`src/rtl/fsk_phase_gen.sv`:
```
// Continuous-phase FSK phase generator: one data bit in, SAMPLES_PER_BIT phase
// samples out, phase carried across bit boundaries without discontinuity.
module fsk_phase_gen #(
  parameter int SAMPLES_PER_BIT = 16
) (
  input  logic        clk,
  input  logic        reset,
  input  logic [31:0] tw_mark,
  input  logic [31:0] tw_space,
  input  logic        bit_in,
  input  logic        bit_valid,
  output logic        bit_ready,
  input  logic        phase_clr,
  output logic [31:0] phase_out,
  output logic        phase_valid,
  output logic        bit_strobe,
  output logic        busy,
  output logic        state_dbg
);

  localparam int CW = $clog2(SAMPLES_PER_BIT);
  localparam logic [CW-1:0] LAST = CW'(SAMPLES_PER_BIT - 1);

  typedef enum logic {
    IDLE = 1'b0,
    SEND = 1'b1
  } state_t;

  state_t        state;
  logic [CW-1:0] cnt;
  logic [31:0]   tw_cur;
  logic          last_sample;
  logic          accept;

  // Handshake: a bit transfers on any rising edge where bit_valid and bit_ready
  // are both high; bit_ready is combinational from state so the next bit can be
  // taken on the edge that produces the last sample of the current one.
  assign last_sample = (state == SEND) && (cnt == LAST);
  assign bit_ready   = (state == IDLE) || last_sample;
  assign accept      = bit_valid && bit_ready;
  assign busy        = (state == SEND);
  assign state_dbg   = state;

  always_ff @(posedge clk or negedge reset) begin
    if (!reset) begin
      state       <= IDLE;
      cnt         <= '0;
      tw_cur      <= '0;
      phase_out   <= '0;
      phase_valid <= 1'b0;
      bit_strobe  <= 1'b0;
    end else begin
      case (state)
        IDLE: begin
          phase_valid <= 1'b0;
          bit_strobe  <= 1'b0;
          if (accept) begin
            tw_cur <= bit_in ? tw_mark : tw_space;
            cnt    <= '0;
            state  <= SEND;
          end
        end
        SEND: begin
          phase_out   <= phase_out + tw_cur;
          phase_valid <= 1'b1;
          cnt         <= cnt + CW'(1);
          bit_strobe  <= last_sample;
          if (last_sample) begin
            if (bit_valid) begin
              tw_cur <= bit_in ? tw_mark : tw_space;
              cnt    <= '0;
            end else begin
              cnt   <= '0;
              state <= IDLE;
            end
          end
        end
        default: state <= IDLE;
      endcase
      // Clear wins over this edge's accumulation; sequencing is untouched.
      if (phase_clr) phase_out <= '0;
    end
  end

endmodule

```
`config.mk`:
```
export PLATFORM = ihp-sg13g2
export DESIGN_NAME = fsk_phase_gen
export DESIGN_NICKNAME = d
export VERILOG_FILES = /design/src/rtl/fsk_phase_gen.sv
export SDC_FILE = /design/constraint.sdc
export NUM_CORES = 1
export LEC_CHECK = 0
export BUFFER_PORTS_ARGS = -buffer_cell sg13g2_buf_2
export CAP_MARGIN = 10
export CORE_ASPECT_RATIO = 1.5
export CORE_UTILIZATION = 55
export CTS_BUF_LIST = sg13g2_buf_16
export DETAILED_ROUTE_END_ITERATION = 16
export PLACE_DENSITY = 0.8
export SYNTH_ARGS = -nofsm -noshare
export SYNTH_HDL_FRONTEND = slang
export SYNTH_SLANG_ARGS = --single-unit
```
`constraint.sdc`:
```
create_clock -name clk -period 2.15 [get_ports clk]
set_input_delay 0.43 -clock clk [delete_from_list [all_inputs] [get_ports clk]]
set_output_delay 0.43 -clock clk [all_outputs]
set_load 0.05 [all_outputs]
```
`ihp-sg13g2_excerpts/config.mk`:
```
# Excerpt of ihp-sg13g2/config.mk
# A value set with ?= is a default, which the design's own settings replace.
export DONT_USE_CELLS += \
sg13g2_lgcp_1 \
sg13g2_sighold \
sg13g2_slgcp_1 \
sg13g2_dfrbp_2
export IO_PLACER_V ?= Metal2
export IO_PLACER_H ?= Metal3
export CORE_MARGIN ?= 17.5
export PLACE_DENSITY ?= 0.65
export MIN_ROUTING_LAYER    ?= Metal2
export MAX_ROUTING_LAYER    ?= Metal5
```
`ihp-sg13g2_excerpts/tech.lef`:
```
# Excerpt of ihp-sg13g2/lef/sg13g2_tech.lef
LAYER Metal2
  TYPE ROUTING ;
  DIRECTION VERTICAL ;
  PITCH 0.48 ;
  WIDTH 0.20 ;
END Metal2
LAYER Metal3
  TYPE ROUTING ;
  DIRECTION HORIZONTAL ;
  PITCH 0.42 ;
  WIDTH 0.20 ;
END Metal3
LAYER Metal4
  TYPE ROUTING ;
  DIRECTION VERTICAL ;
  PITCH 0.48 ;
  WIDTH 0.20 ;
END Metal4
LAYER Metal5
  TYPE ROUTING ;
  DIRECTION HORIZONTAL ;
  PITCH 0.42 ;
  WIDTH 0.20 ;
END Metal5
# Excerpt of ihp-sg13g2/lef/sg13g2_stdcell.lef
SITE CoreSite
  CLASS CORE ;
  SIZE 0.48 BY 3.78 ;
END CoreSite
```
`ihp-sg13g2_excerpts/setRC.tcl`:
```
# Excerpt of ihp-sg13g2/setRC.tcl
# kohm/um and pF/um, for estimates until the routed wires are extracted.
set_layer_rc -layer Metal2 -resistance 2.53519E-03 -capacitance 1.69121E-04
set_layer_rc -layer Metal3 -resistance 1.54329E-03 -capacitance 1.82832E-04
set_layer_rc -layer Metal4 -resistance 6.31424E-04 -capacitance 1.66454E-04
set_layer_rc -layer Metal5 -resistance 6.84051E-04 -capacitance 8.57431E-05
set_wire_rc -signal -resistance 2.07259E-03 -capacitance 1.73072E-04
set_wire_rc -clock -resistance 2.48603E-03 -capacitance 1.44812E-04
```
`ihp-sg13g2_excerpts/cells.lib`:
```
/* An excerpt, not the whole library; the values are those that the flow read. It holds, for a
   selection of cell families, the type with the most instances after synthesis of run 1. It also
   covers part of the worst setup path after synthesis of run 1. Some of that path's arcs have their
   delay table, with only the index points near the path's slews and loads. Where several tables fit
   an arc's edges, the slowest sets its delay; tables that set no delay on this path are left out.
   Further tables are examples, with their first few index points only. Everything else is left out.
   */
/* ihp-sg13g2/lib/sg13g2_stdcell_typ_1p20V_25C.lib */
library (sg13g2_stdcell_typ_1p20V_25C) {
  delay_model : table_lookup;
  capacitive_load_unit (1,pf);
  leakage_power_unit : "1pW";
  time_unit : "1ns";
  voltage_unit : "1V";
  nom_temperature : 25;
  nom_voltage : 1.2;
  operating_conditions (sg13g2_stdcell_typ_1p20V_25C) {
    process : 1;
    temperature : 25;
    voltage : 1.2;
  }
  lu_table_template (TIMING_DELAY_7x7ds1) {
    variable_1 : input_net_transition;
    variable_2 : total_output_net_capacitance;
  }
  power_lut_template (passive_POWER_7x1ds1) {
    variable_1 : input_transition_time;
  }
  cell (sg13g2_a21oi_1) {
    area : 9.072;
    cell_leakage_power : 114.477;
    pin (Y) {
      direction : "output";
      function : "!((A1*A2)+B1)";
      max_capacitance : 0.3;
    }
    pin (A1) {
      direction : "input";
      capacitance : 0.00301392;
    }
    pin (A2) {
      direction : "input";
      capacitance : 0.00304949;
    }
    pin (B1) {
      direction : "input";
      capacitance : 0.00287829;
    }
  }
  cell (sg13g2_a221oi_1) {
    area : 14.5152;
    pin (Y) {
      direction : "output";
      function : "!((A1*A2)+(B1*B2)+C1)";
      max_capacitance : 0.3;
      timing () {
        related_pin : "B1";
        timing_sense : negative_unate;
        timing_type : combinational;
        when : "(A1 * !A2 * B2 * !C1)";
        cell_fall (TIMING_DELAY_7x7ds1) {
          index_1 ("0.0186, 0.0966, 0.174");
          index_2 ("0.001, 0.0234");
          values ( \
            "0.0456987, 0.140543", \
            "0.0772352, 0.182867", \
            "0.0973099, 0.22022" \
          );
        }
      }
    }
    pin (A1) {
      direction : "input";
      capacitance : 0.00296655;
    }
    pin (A2) {
      direction : "input";
      capacitance : 0.00300247;
    }
    pin (B1) {
      direction : "input";
      capacitance : 0.00292453;
    }
    pin (B2) {
      direction : "input";
      capacitance : 0.00302059;
    }
    pin (C1) {
      direction : "input";
      capacitance : 0.0028559;
    }
  }
  cell (sg13g2_and3_1) {
    area : 12.7008;
    pin (X) {
      direction : "output";
      function : "(A*B*C)";
      max_capacitance : 0.3;
      timing () {
        related_pin : "C";
        timing_sense : positive_unate;
        timing_type : combinational;
        cell_fall (TIMING_DELAY_7x7ds1) {
          index_1 ("0.0186, 0.0966");
          index_2 ("0.001, 0.0234, 0.039");
          values ( \
            "0.0691248, 0.127808, 0.163167", \
            "0.107598, 0.167, 0.202496" \
          );
        }
      }
    }
    pin (A) {
      direction : "input";
      capacitance : 0.00253572;
    }
    pin (B) {
      direction : "input";
      capacitance : 0.00251441;
    }
    pin (C) {
      direction : "input";
      capacitance : 0.00252248;
    }
  }
  cell (sg13g2_dfrbpq_1) {
    area : 48.9888;
    cell_leakage_power : 510.516;
    pin (Q) {
      direction : "output";
      function : "IQ";
      max_capacitance : 0.3;
      timing () {
        related_pin : "CLK";
        timing_sense : non_unate;
        timing_type : rising_edge;
        cell_rise (TIMING_DELAY_7x7ds1) {
          index_1 ("0.0186, 0.0966, 0.174");
          index_2 ("0.0234, 0.039, 0.0648, 0.108");
          values ( \
            "0.221556, 0.264872, 0.336742, 0.456284", \
            "0.259702, 0.303134, 0.374646, 0.494267", \
            "0.28525, 0.328671, 0.400172, 0.519756" \
          );
        }
      }
    }
    pin (CLK) {
      direction : "input";
      capacitance : 0.00276968;
      internal_power () {
        rise_power (passive_POWER_7x1ds1) {
          index_1 ("0.0186, 0.0966");
          values ( \
            "0.0110468, 0.0106605" \
          );
        }
      }
    }
    pin (D) {
      direction : "input";
      capacitance : 0.00141962;
    }
    pin (RESET_B) {
      direction : "input";
      capacitance : 0.00508666;
    }
    ff (IQ,IQN) {
      clear : "RESET_B'";
      clocked_on : "CLK";
      next_state : "D";
    }
  }
  cell (sg13g2_mux2_1) {
    area : 18.144;
    pin (X) {
      direction : "output";
      function : "(!S*A0)+(S*A1)";
      max_capacitance : 0.3;
      timing () {
        related_pin : "S";
        timing_sense : negative_unate;
        timing_type : combinational;
        when : "(A0 * !A1)";
        cell_fall (TIMING_DELAY_7x7ds1) {
          index_1 ("0.0186, 0.0966");
          index_2 ("0.001, 0.0234, 0.039");
          values ( \
            "0.138607, 0.204684, 0.240811", \
            "0.171992, 0.237997, 0.274246" \
          );
        }
      }
    }
    pin (A0) {
      direction : "input";
      capacitance : 0.00278055;
    }
    pin (A1) {
      direction : "input";
      capacitance : 0.00288461;
    }
    pin (S) {
      direction : "input";
      capacitance : 0.00505031;
    }
  }
  cell (sg13g2_nand2_1) {
    area : 7.2576;
    cell_leakage_power : 81.2456;
    pin (Y) {
      direction : "output";
      function : "!(A*B)";
      max_capacitance : 0.3;
    }
    pin (A) {
      direction : "input";
      capacitance : 0.00288593;
    }
    pin (B) {
      direction : "input";
      capacitance : 0.00297812;
    }
  }
  cell (sg13g2_nor2_1) {
    area : 7.2576;
    cell_leakage_power : 82.9235;
    pin (Y) {
      direction : "output";
      function : "!(A+B)";
      max_capacitance : 0.3;
    }
    pin (A) {
      direction : "input";
      capacitance : 0.00304068;
    }
    pin (B) {
      direction : "input";
      capacitance : 0.00291906;
    }
  }
  cell (sg13g2_nor3_2) {
    area : 16.3296;
    pin (Y) {
      direction : "output";
      function : "!(A+B+C)";
      max_capacitance : 0.6;
      timing () {
        related_pin : "B";
        timing_sense : negative_unate;
        timing_type : combinational;
        cell_rise (TIMING_DELAY_7x7ds1) {
          index_1 ("0.0186, 0.0966, 0.174");
          index_2 ("0.001, 0.0468, 0.078");
          values ( \
            "0.0646975, 0.269395, 0.406645", \
            "0.0892436, 0.298488, 0.43628", \
            "0.103805, 0.324675, 0.46273" \
          );
        }
      }
    }
    pin (A) {
      direction : "input";
      capacitance : 0.00575969;
    }
    pin (B) {
      direction : "input";
      capacitance : 0.0057518;
    }
    pin (C) {
      direction : "input";
      capacitance : 0.00557185;
    }
  }
  cell (sg13g2_o21ai_1) {
    area : 9.072;
    pin (Y) {
      direction : "output";
      function : "!((A1+A2)*B1)";
      max_capacitance : 0.3;
      timing () {
        related_pin : "A2";
        timing_sense : negative_unate;
        timing_type : combinational;
        cell_fall (TIMING_DELAY_7x7ds1) {
          index_1 ("0.174, 0.3294, 0.6408");
          index_2 ("0.001, 0.0234");
          values ( \
            "0.0752713, 0.197652", \
            "0.0903018, 0.244209", \
            "0.105905, 0.314431" \
          );
        }
      }
    }
    pin (A1) {
      direction : "input";
      capacitance : 0.00337155;
    }
    pin (A2) {
      direction : "input";
      capacitance : 0.0033406;
    }
    pin (B1) {
      direction : "input";
      capacitance : 0.00320963;
    }
  }
  cell (sg13g2_or4_1) {
    area : 14.5152;
    pin (X) {
      direction : "output";
      function : "(A+B+C+D)";
      max_capacitance : 0.3;
      timing () {
        related_pin : "B";
        timing_sense : positive_unate;
        timing_type : combinational;
        cell_fall (TIMING_DELAY_7x7ds1) {
          index_1 ("0.0186, 0.0966");
          index_2 ("0.001, 0.0234");
          values ( \
            "0.181325, 0.268258", \
            "0.207851, 0.294941" \
          );
        }
      }
    }
    pin (A) {
      direction : "input";
      capacitance : 0.00258785;
    }
    pin (B) {
      direction : "input";
      capacitance : 0.00249715;
    }
    pin (C) {
      direction : "input";
      capacitance : 0.00246439;
    }
    pin (D) {
      direction : "input";
      capacitance : 0.00238229;
    }
  }
}
```
* The excerpt's cells in the synthesized netlist of run 1
Instances and area:
- nor2_1 | number 88, total area 638.7 sq um
- a21oi_1 | number 82, total area 743.9 sq um
- dfrbpq_1 | number 71, total area 3478.2 sq um
- nand2_1 | number 46, total area 333.8 sq um
- o21ai_1 | number 38, total area 344.7 sq um
- a221oi_1 | number 8, total area 116.1 sq um
- mux2_1 | number 5, total area 90.7 sq um
- or4_1 | number 3, total area 43.5 sq um
- and3_1 | number 3, total area 38.1 sq um
- nor3_2 | number 1, total area 16.3 sq um
- types not in the excerpt (24) | number 278, total area 3056.9 sq um
- total | number 623, total area 8901.1 sq um

* Cell delays on the worst setup path before layout of run 1
Ideal clock, no wire load.
Start of the path: path type flip-flop to flip-flop, launch clock arrival 0.0000 ns
Arcs:
- dfrbpq_1 | timing arc CLK to Q, edge in and out rise to rise, input transition 0.0000 ns, fanout 4, output load 0.0646 pF, cell delay 0.3271 ns
- nor2_1 | timing arc A to Y, edge in and out rise to fall, input transition 0.2682 ns, fanout 1, output load 0.0026 pF, cell delay 0.0866 ns
- or4_1 | timing arc A to X, edge in and out fall to fall, input transition 0.0602 ns, fanout 3, output load 0.0085 pF, cell delay 0.2295 ns
- a221oi_1 | timing arc B1 to Y, edge in and out fall to rise, input transition 0.0597 ns, fanout 3, output load 0.0101 pF, cell delay 0.1914 ns
- o21ai_1 | timing arc A2 to Y, edge in and out rise to fall, input transition 0.1952 ns, fanout 2, output load 0.0051 pF, cell delay 0.1005 ns
- nand3b_1 | timing arc C to Y, edge in and out fall to rise, input transition 0.0618 ns, fanout 4, output load 0.0119 pF, cell delay 0.0836 ns
- a221oi_1 | timing arc B1 to Y, edge in and out rise to fall, input transition 0.0754 ns, fanout 1, output load 0.0057 pF, cell delay 0.0904 ns
- nor4_2 | timing arc B to Y, edge in and out fall to rise, input transition 0.0831 ns, fanout 3, output load 0.0085 pF, cell delay 0.1726 ns
- nor4_1 | timing arc A to Y, edge in and out rise to fall, input transition 0.1372 ns, fanout 2, output load 0.0055 pF, cell delay 0.0906 ns
- or4_1 | timing arc B to X, edge in and out fall to fall, input transition 0.0600 ns, fanout 2, output load 0.0055 pF, cell delay 0.2128 ns
- and3_1 | timing arc C to X, edge in and out fall to fall, input transition 0.0500 ns, fanout 1, output load 0.0058 pF, cell delay 0.0971 ns
- nor3_2 | timing arc B to Y, edge in and out fall to rise, input transition 0.0310 ns, fanout 1, output load 0.0051 pF, cell delay 0.0870 ns
- mux2_1 | timing arc S to X, edge in and out rise to fall, input transition 0.0740 ns, fanout 1, output load 0.0014 pF, cell delay 0.1636 ns
End of the path: data arrival time 1.9328 ns, data required time 2.0281 ns, path slack 0.0953 ns

==> results of run 1 <==
synth_stat cells (10+ instances only):
cell	count
nor2b_1	31
buf_1	30
nand2_1	46
xnor2_1	37
a21o_1	14
a21oi_1	82
xor2_1	24
and2_1	10
nor3_1	11
buf_2	10
o21ai_1	38
dfrbpq_1	71
inv_1	23
nand3_1	22
nor2_1	88
critical path, delay by kind of cell (launching register included):
family | cells | cell delay, ns
xor gates and xnor gates | 1 | 0.19
DFF | 1 | 0.20
and+or+nand+nor | 4 | 0.66
AOI/OAI and AO/OA | 7 | 0.95
worst max-delay path by stage:
stage	depth (start not counted)	endpoint
final	12	phase_out[31]
after global routing	12	phase_out[31]
after CTS	13	phase_out[23]
after detailed placement	12	phase_out[31]
after global placement	12	phase_out[23]
after floorplan	12	phase_out[23]
sequential cells by signal, indices dropped and copies added (netlist names):
name and flops:
phase_valid 1, cnt 4, busy 1, phase_out 32
bit_strobe 1, tw_cur 32
power groups by stage:
stage               sequential (mW)  clock, mW  combinational, mW
finish                         3.11       1.62               3.79
global route                   3.17       1.69               4.15
CTS                            3.09       1.63               3.62
detailed placement             3.10          0               3.57
global placement               3.06          0               3.45
floorplan                      3.28          0               2.76
metal layers:
metal   vias up  wire length, µm  part of all wire, %
Metal5        -               12                0.063
Metal4        4              795                  4.1
Metal3      149             6980                   36
Metal2     2139            11400                   59
Metal1     2466                -                    -
cell type report:
type,count,area (µm²)
flip-flops and latches,71,3490
inverters,23,125
clock inverters,9,49.0
multi-input cells,478,4780
fillers,779,4820
clock buffers,17,771
repair buffers,188,1560
stage by stage:
| step | setup slack, ns | hold slack (ns) | power [mW] |
|---|---|---|---|
| after CTS | 0.00571 | 0.306 | 8.34 |
| after detailed placement | -0.00189 | 0.298 | 6.67 |
| final | 0.0133 | 0.303 | 8.52 |
| after floorplan | 0.0953 | 0.270 | 6.04 |
| after global placement | 0.126 | 0.283 | 6.51 |
| after global routing | -0.176 | 0.318 | 9.01 |
cell families (layout without fill, tap and decap cells):
| group | Yosys count | count (layout) | share of synthesized area (%) |
|---|---|---|---|
| simple gates | 257 | 257 | 24.8 |
| compound gates | 155 | 155 | 17.3 |
| xor+xnor | 61 | 61 | 9.95 |
| buf+inv | 74 | 237 | 7.83 |
| mux | 5 | 5 | 1.02 |
| flops | 71 | 71 | 39.1 |
what timing repair did:
action | CTS | global route
pin swaps | 1 | 27
endpoints found under the setup margin | 1 | 9
setup buffers | 2 | 22
gates resized for setup | 0 | 15
==> summary.md, run 1 <==
| Metric | Value |
|---|---|
| Run status | `finished, violations left` |
| Failing checks | `max-fanout violations` |
| Fin nets | `848` |
| Floorplan row count | `40` |
| First-pass GRT wire length | `29.1 mm` |
| # hold bufs at CTS | `0` |
| Detailed Route Iter0 Violations | `373` |
| Drt via density | `6.05` |
| CTS tree | `done` |
| Max incr delay on CP | `0.20 ns` |
| Pins Over Slew Limit | `0` |
| Finished Layout Cells | `786` |
| Maximum vdd drop | `18000 µV` |
| Reg2reg start | `phase_out[8]` |
| DR pass1 iterations | `5` |
| Final instance area | `10800 µm²` |
| Clk pwr share | `19.0%` |
| CTS sink count | `71` |
| Min-Delay Endpoint | `cnt[2]` |
| Slowest cell on crit path | `dfrbpq_2` |
| Global Route Usage Sum | `9.77%` |
| Total number of yosys warnings | `1` |
| N_diodes | `0` |
| Fin. Hold Viols | `0` |
| Worst Path Required | `2.23 ns` |
| Drt total wl | `19.2 mm` |
| Post-synthesis net count | `692` |
| Die width | `139 µm` |
| Fmax | `0.468 GHz` |
| Internal power | `5.42 mW` |
| H-tree levels | `4` |
| Worst r2r path cells | `12` |
| Largest net degree at the start of global routing | `17` |
| Starting Density | `57.0%` |
| Ys flop type | `dfrbpq_1` |
| Mapped Cells | `623` |
| Global Route Metal3 Usage | `12.8%` |
| Dpl cells | `737` |
| # setup viols final | `0` |
| RSZ-0062 raised after global routing | `yes` |
| Category of the most critical setup path | `reg2reg` |
| Power density cells | `790 nW/µm²` |
| Slew at the pin with the worst max-slew slack | `0.430 ns` |
| Startpoint Class | `flip-flop` |
| Average wire per standard cell | `24.4 µm` |
| R2r endpoint | `phase_out[31]` |
| Layout cell share with drive strength beyond 1 | `19.2%` |
| Slew HR | `82.8%` |
| Sequential fraction of the synthesis area | `39.1%` |
| Initial antenna violation count | `0` |
| Setup crit end kind | `flip-flop` |
| Clock buffer depth | `2` |
| Worst-path clk slew | `0.02 ns` |
| Synth area leader | `dfrbpq_1` |
| Layer with the highest usage | `Metal2` |
| DP HPWL | `15.0 mm` |
| Area grow syn2layout | `21.1%` |
| Die area | `26500 µm²` |
| Crit-path max FO | `5` |
| Hold_sp | `cnt[2]` |
| Psw | `3.10 mW` |
| Io pins | `106` |
| Most common cell after layout, fill and taps aside | `buf_2` |
| Synth Register Bits | `71` |
| Crit path arrival time | `2.22 ns` |
| Root Buffer | `buf_16` |
| CORE AREA | `15600 µm²` |
| WHS Path Cells | `1` |
| Most frequent cells in the layout | `108 x buf_2, 87 x nor2_1, 82 x a21oi_1, 80 x buf_1, 63 x dfrbpq_1` |
| Max Cap Viol | `0` |
| DP Area | `9720 µm²` |
| Port Buffer Count | `105` |
| DR DRC count | `0` |
| Routed Antenna Nets | `0` |
| Clock latency on the worst-skew pair | `0.22 ns` |
| GRT overflow | `0` |
| Yosys top cell area share | `39.1%` |
| Chip height | `191 µm` |
| Synthesized area per cell | `14.3 µm²` |
| Finished Core Util | `69.1%` |
| Power share of the sequential group | `36.5%` |
| Metal2 Use GR | `28.4%` |
| Setup TNS Final | `0 ns` |
| Number of tapcells | `0` |
| Vias in the first global route | `4450` |
| Leakage | `372 nW` |
| Cts bufs inserted | `17` |
| Gpl congestion | `0.540` |
| Final worst path period need | `2.14 ns` |
| Syn Std Cell Area | `8900 µm²` |
| Setup Skew | `0.00543 ns` |
| R2R setup slack | `0.01 ns` |
| Worst-path cell chain | `xor2_1 -> nand4_1 -> a221oi_1 -> o21ai_1 -> a21o_1 -> a22oi_1 -> nor4_2 -> nor4_2 -> a221oi_1 -> or4_1 -> a21o_1 -> a21oi_2` |
| Pins over their fanout limit | `1` |
| Main area contributors after synthesis | `dfrbpq_1 39%, a21oi_1 8.4%, nor2_1 7.2%, xnor2_1 6.0%, xor2_1 3.9%` |
| Sw Ratio | `36.4%` |
| Period Utilization, post-route | `99.4%` |
| Gate power share | `44.5%` |
| Yosys cell types | `34` |
| Critical Path Start | `phase_out[8]` |
| Metal4 Use GR | `0%` |
| Hold/Removal Path Class | `reg2reg` |
| Vias | `4758` |
No activity file was read; power rests on OpenSTA's default activity.
==> run 2: changes to the inputs <==
==> constraint.sdc (replaced) <==
create_clock -name clk -period 2.1 [get_ports clk]
set_input_delay 0.42 -clock clk [delete_from_list [all_inputs] [get_ports clk]]
set_output_delay 0.42 -clock clk [all_outputs]
set_load 0.05 [all_outputs]
==> run 2 against run 1 <==
Compared with the run above:
- the flow finishes with violations (max-fanout violations, negative setup slack)
- global-route usage grew 0.18 points
- clock power is essentially flat
- setup slack lost 0.082 ns
- non-clock buffer count grew 8
- sequential share of layout area shrank 0.14 points
- maximum frequency shrank 1.5%
==> summary.md, run 2 (synthesis results as in run 1) <==
| Metric | Value |
|---|---|
| Setup crit end kind | `flip-flop` |
| Layout cell share with drive strength beyond 1 | `19.0%` |
| Clock latency on the worst-skew pair | `0.22 ns` |
| Pins Over Slew Limit | `0` |
| Starting Density | `57.0%` |
| Power density cells | `805 nW/µm²` |
| CORE AREA | `15600 µm²` |
| Detailed Route Iter0 Violations | `327` |
| Failing checks | `max-fanout violations, negative setup slack` |
| Die area | `26500 µm²` |
| Number of tapcells | `0` |
| Place WS | `-0.00751 ns` |
| First-pass GRT wire length | `29.7 mm` |
| Area grow syn2layout | `21.7%` |
| Worst Path Required | `2.18 ns` |
| Fmax | `0.461 GHz` |
| Chip height | `191 µm` |
| RSZ-0062 raised after global routing | `yes` |
| H-tree levels | `4` |
| GRT overflow | `0` |
| Setup Skew | `0.00944 ns` |
| DP Area | `9790 µm²` |
| # setup viols final | `2` |
| Global Route Usage Sum | `9.96%` |
| CTS tree | `done` |
| Largest net degree at the start of global routing | `17` |
| Die width | `139 µm` |
| Final worst path period need | `2.17 ns` |
| Worst path bufs/invs | `0` |
| Final instance area | `10800 µm²` |
| Period Utilization, post-route | `103%` |
| Max incr delay on CP | `0.24 ns` |
| N_diodes | `0` |
| Worst-path cell chain | `nor2_1 -> or4_1 -> a221oi_1 -> o21ai_1 -> a21o_1 -> a22oi_1 -> nor4_2 -> nor4_2 -> a221oi_1 -> or4_1 -> a21o_1 -> a21oi_2` |
| Category of the most critical setup path | `reg2reg` |
| DP HPWL | `15.0 mm` |
| Vias in the first global route | `4532` |
| Pins over their fanout limit | `1` |
| Metal3 wire len | `6.85 mm` |
| Crit-path max FO | `5` |
| DR DRC count | `0` |
| Hold/Removal Path Class | `reg2reg` |
| Dpl cells | `745` |
| Root Buffer | `buf_16` |
| Drt total wl | `19.2 mm` |
| Slowest cell on crit path | `or4_1` |
| Startpoint Class | `flip-flop` |
| Most common cell after layout, fill and taps aside | `buf_2` |
| Setup ws final | `-0.0687 ns` |
| DR WL Metal4 | `1.02 mm` |
| Drt via density | `6.10` |
| Worst-path clk slew | `0.02 ns` |
| Vias | `4847` |
| CTS sink count | `71` |
| Routed Antenna Nets | `0` |
| Most frequent cells in the layout | `109 x buf_2, 88 x nor2_1, 86 x buf_1, 81 x a21oi_1, 63 x dfrbpq_1` |
| Maximum vdd drop | `11400 µV` |
| Cts bufs inserted | `17` |
| Io pins | `106` |
| Crit path arrival time | `2.25 ns` |
| Max Cap Viol | `0` |
| CP delay by family, top | `compound AO/OA/AOI/OAI gates` |
| Leakage | `373 nW` |
| Fin. Hold Viols | `0` |
| Fin nets | `856` |
| DR pass1 iterations | `5` |
| Run status | `finished, violations left` |
| Slew at the pin with the worst max-slew slack | `0.390 ns` |
| Slew HR | `84.5%` |
| Port Buffer Count | `105` |
| Initial antenna violation count | `0` |
| Largest regs | `phase_out (32), tw_cur (32), cnt (4)` |
| Average wire per standard cell | `24.2 µm` |
| Finished Layout Cells | `794` |
| Setup TNS Final | `-0.103 ns` |
| Clock buffer depth | `2` |
| Gpl congestion | `0.545` |
| Floorplan row count | `40` |
| Wl on Metal2 | `11.3 mm` |
[run 2: stage by stage]
step           hold slack, ns  util, %  total power, mW
2_1_floorplan           0.270        -             6.19
3_3_place_gp            0.242     62.7             6.69
3_5_place_dp            0.256     62.7             6.86
4_1_cts                 0.268     68.2             8.56
5_1_grt                 0.281     69.4             9.24
6_report                0.264     69.4             8.72
[run 2: what timing repair did]
| action | in CTS | in global routing |
|---|---|---|
| setup endpoints to repair | 1 | 10 |
| setup buffers | 3 | 20 |
| gates cloned | 0 | 0 |
| gates resized for setup | 2 | 12 |
| hold endpoints to repair | 0 | 0 |
| hold buffers | 0 | 0 |
| pin swaps | 4 | 24 |
[run 2: worst paths after layout]
kind	from	end	slack, ns	depth (start not counted)
min	busy	phase_valid	0.26	0
min reg2reg	busy	phase_valid	0.26	0
min in group asynchronous	reset	phase_out[25]	0.44	1
max	phase_out[2]	phase_out[31]	-0.07	12
max reg2reg	phase_out[2]	phase_out[31]	-0.07	12
max in group asynchronous	reset	tw_cur[4]	1.11	3
[run 2: metal layers]
| layer | up-vias | share of wire (%) | global-route usage (%) |
|---|---|---|---|
| Metal2 | 2157 | 59 | 29.1 |
| Metal5 | - | 0 | 0 |
| Metal1 | 2488 | - | - |
| Metal3 | 202 | 36 | 12.6 |
| Metal4 | 0 | 5.3 | 0.264 |
[run 2: final cells by class]
cell class              count  area, µm²
clock inverters             9       49.0
clock buffers              17        771
repair buffers            196       1630
flip-flops and latches     71       3490
multi-input cells         478       4760
fillers                   760       4770
inverters                  23        125
[run 2: power by group]
group	internal (mW)	switching [mW]	total [mW]
registers	2.70	0.447	3.15
clock network	1.18	0.471	1.65
logic	1.68	2.25	3.93
total	5.56	3.16	8.72
==> run 3: changes to the inputs <==
--- a/config.mk
+++ b/config.mk
@@ -12,6 +12,7 @@
 export CTS_BUF_LIST = sg13g2_buf_16
 export DETAILED_ROUTE_END_ITERATION = 16
 export PLACE_DENSITY = 0.8
+export RECOVER_POWER = 100
 export SYNTH_ARGS = -nofsm -noshare
 export SYNTH_HDL_FRONTEND = slang
 export SYNTH_SLANG_ARGS = --single-unit
==> run 3 against run 2 <==
Compared with the run above:
- the flow still finishes with violations (max-fanout violations, negative setup slack)
- sequential cell count unchanged
- sequential share of layout area up 0.21 points
- maximum frequency up 0.32%
- highest routed layer is now Metal5
- largest cell class unchanged
- setup slack better by 0.0069 ns
==> summary.md, run 3 (synthesis results as in run 1) <==
| Metric | Value |
|---|---|
| Most frequent cells in the layout | `124 x buf_1, 88 x nor2_1, 81 x a21oi_1, 71 x buf_2, 63 x dfrbpq_1` |
| H-tree levels | `4` |
| Number of tapcells | `0` |
| CORE AREA | `15600 µm²` |
| Starting Density | `57.0%` |
| Pins Over Slew Limit | `0` |
| Fmax | `0.463 GHz` |
| Global Route Usage Sum | `9.96%` |
| Drt total wl | `19.2 mm` |
| Failing checks | `max-fanout violations, negative setup slack` |
| Most common cell after layout, fill and taps aside | `buf_1` |
| DP HPWL | `15.0 mm` |
| Die area | `26500 µm²` |
| Worst-path clk slew | `0.02 ns` |
| Internal power | `5.50 mW` |
| Floorplan row count | `40` |
| Io pins | `106` |
| Category of the most critical setup path | `reg2reg` |
| Average wire per standard cell | `24.2 µm` |
| Fin. Hold Viols | `0` |
| GRT overflow | `0` |
| Maximum vdd drop | `9020 µV` |
| Slew at the pin with the worst max-slew slack | `0.376 ns` |
| Crit-path max FO | `5` |
| Fill count | `785` |
| Largest regs | `phase_out (32), tw_cur (32), cnt (4)` |
| Setup TNS Final | `-0.0933 ns` |
| Finished Core Util | `69.0%` |
| Setup crit end kind | `flip-flop` |
| Largest net degree at the start of global routing | `17` |
| Clock buffer depth | `2` |
| Root Buffer | `buf_16` |
| First-pass GRT wire length | `29.7 mm` |
| Port Buffer Count | `105` |
| # setup viols final | `2` |
| Vias | `4856` |
| Power share of the sequential group | `36.3%` |
| Setup ws final | `-0.0618 ns` |
| Gate power share | `44.6%` |
| Dpl cells | `745` |
| Setup Skew | `0.00909 ns` |
| Vias in the first global route | `4532` |
| Final worst path period need | `2.16 ns` |
| Die width | `139 µm` |
| Layout cell share with drive strength beyond 1 | `14.2%` |
| DP Area | `9790 µm²` |
| DR DRC count | `0` |
| Leakage | `370 nW` |
| Sw Ratio | `36.5%` |
| Crit path arrival time | `2.24 ns` |
| Routed Antenna Nets | `0` |
| Area grow syn2layout | `20.9%` |
| Pins over their fanout limit | `1` |
| Fin nets | `856` |
| Initial antenna violation count | `0` |
| Hold/Removal Path Class | `reg2reg` |
| Final instance area | `10800 µm²` |
| Worst Path Required | `2.18 ns` |
| DR pass1 iterations | `6` |
| Run status | `finished, violations left` |
| Period Utilization, post-route | `103%` |
| CTS sink count | `71` |
| Gpl congestion | `0.545` |
| Clk pwr share | `19.0%` |
| Psw | `3.16 mW` |
| # hold bufs at CTS | `0` |
| RSZ-0062 raised after global routing | `yes` |
| N_diodes | `0` |
| Max Cap Viol | `0` |
| Area of the multi-input gates | `4760 µm²` |
| Chip height | `191 µm` |
| CTS tree | `done` |
| Drt via density | `6.12` |
| Slew HR | `85.0%` |
| Clock latency on the worst-skew pair | `0.22 ns` |
| Sequential cell area | `3490 µm²` |
| Cts bufs inserted | `17` |
| Power density cells | `805 nW/µm²` |
| Startpoint Class | `flip-flop` |
| Finished Layout Cells | `794` |
| Detailed Route Iter0 Violations | `335` |
run 3: critical path, cell delays in order (launching register included):
cell and delay (ns):
dfrbpq_2 0.20, nor2_1 0.05, or4_1 0.23, a221oi_1 0.23, o21ai_1 0.16, a21o_1 0.16
a22oi_1 0.19, nor4_2 0.10, nor4_2 0.18, a221oi_1 0.09, or4_1 0.24, a21o_1 0.13
a21oi_2 0.06
run 3: metrics by stage:
step	power (mW)	setup slack (ns)	hold slack (ns)
floorplan	6.19	0.0453	0.270
global placement	6.69	0.0973	0.242
detailed placement	6.86	-0.00751	0.256
CTS	8.56	0.00316	0.268
global route	9.18	-0.221	0.279
finish	8.67	-0.0618	0.262
run 3: worst paths after layout:
check / startpoint / to / slack, ns / depth (start not counted)
min in group asynchronous: reset / phase_out[25] / 0.50 / 1
max reg2reg: phase_out[2] / phase_out[31] / -0.06 / 12
min: busy / phase_valid / 0.26 / 0
min reg2reg: busy / phase_valid / 0.26 / 0
max: phase_out[2] / phase_out[31] / -0.06 / 12
max in group asynchronous: reset / tw_cur[4] / 1.04 / 3
run 3: metal layers:
layer	up-vias	wire (µm)	GRT usage [%]
Metal2	2179	11400	29.1
Metal1	2487	-	-
Metal5	-	4	0
Metal4	2	929	0.264
Metal3	188	6910	12.6
run 3: power by group through the flow:
stage | registers, mW | clock network (mW) | logic (mW)
CTS | 3.13 | 1.66 | 3.77
global route | 3.21 | 1.72 | 4.25
detailed placement | 3.14 | 0 | 3.72
global placement | 3.10 | 0 | 3.58
finish | 3.15 | 1.65 | 3.87
floorplan | 3.36 | 0 | 2.83
run 3: area by class of cell:
cell class | instances | area share, %
Timing Repair Buffer | 196 | 14.5
Clock inverter | 9 | 0.455
Multi-Input combinational cell | 478 | 44.3
Clock buffer | 17 | 7.17
Sequential cell | 71 | 32.5
Inverter | 23 | 1.16
run 3: timing repair:
action,in CTS,in global routing
endpoints found under the setup margin,1,10
pin swaps,4,24
hold endpoints to repair,0,0
resized for setup,2,12
setup buffers,3,20
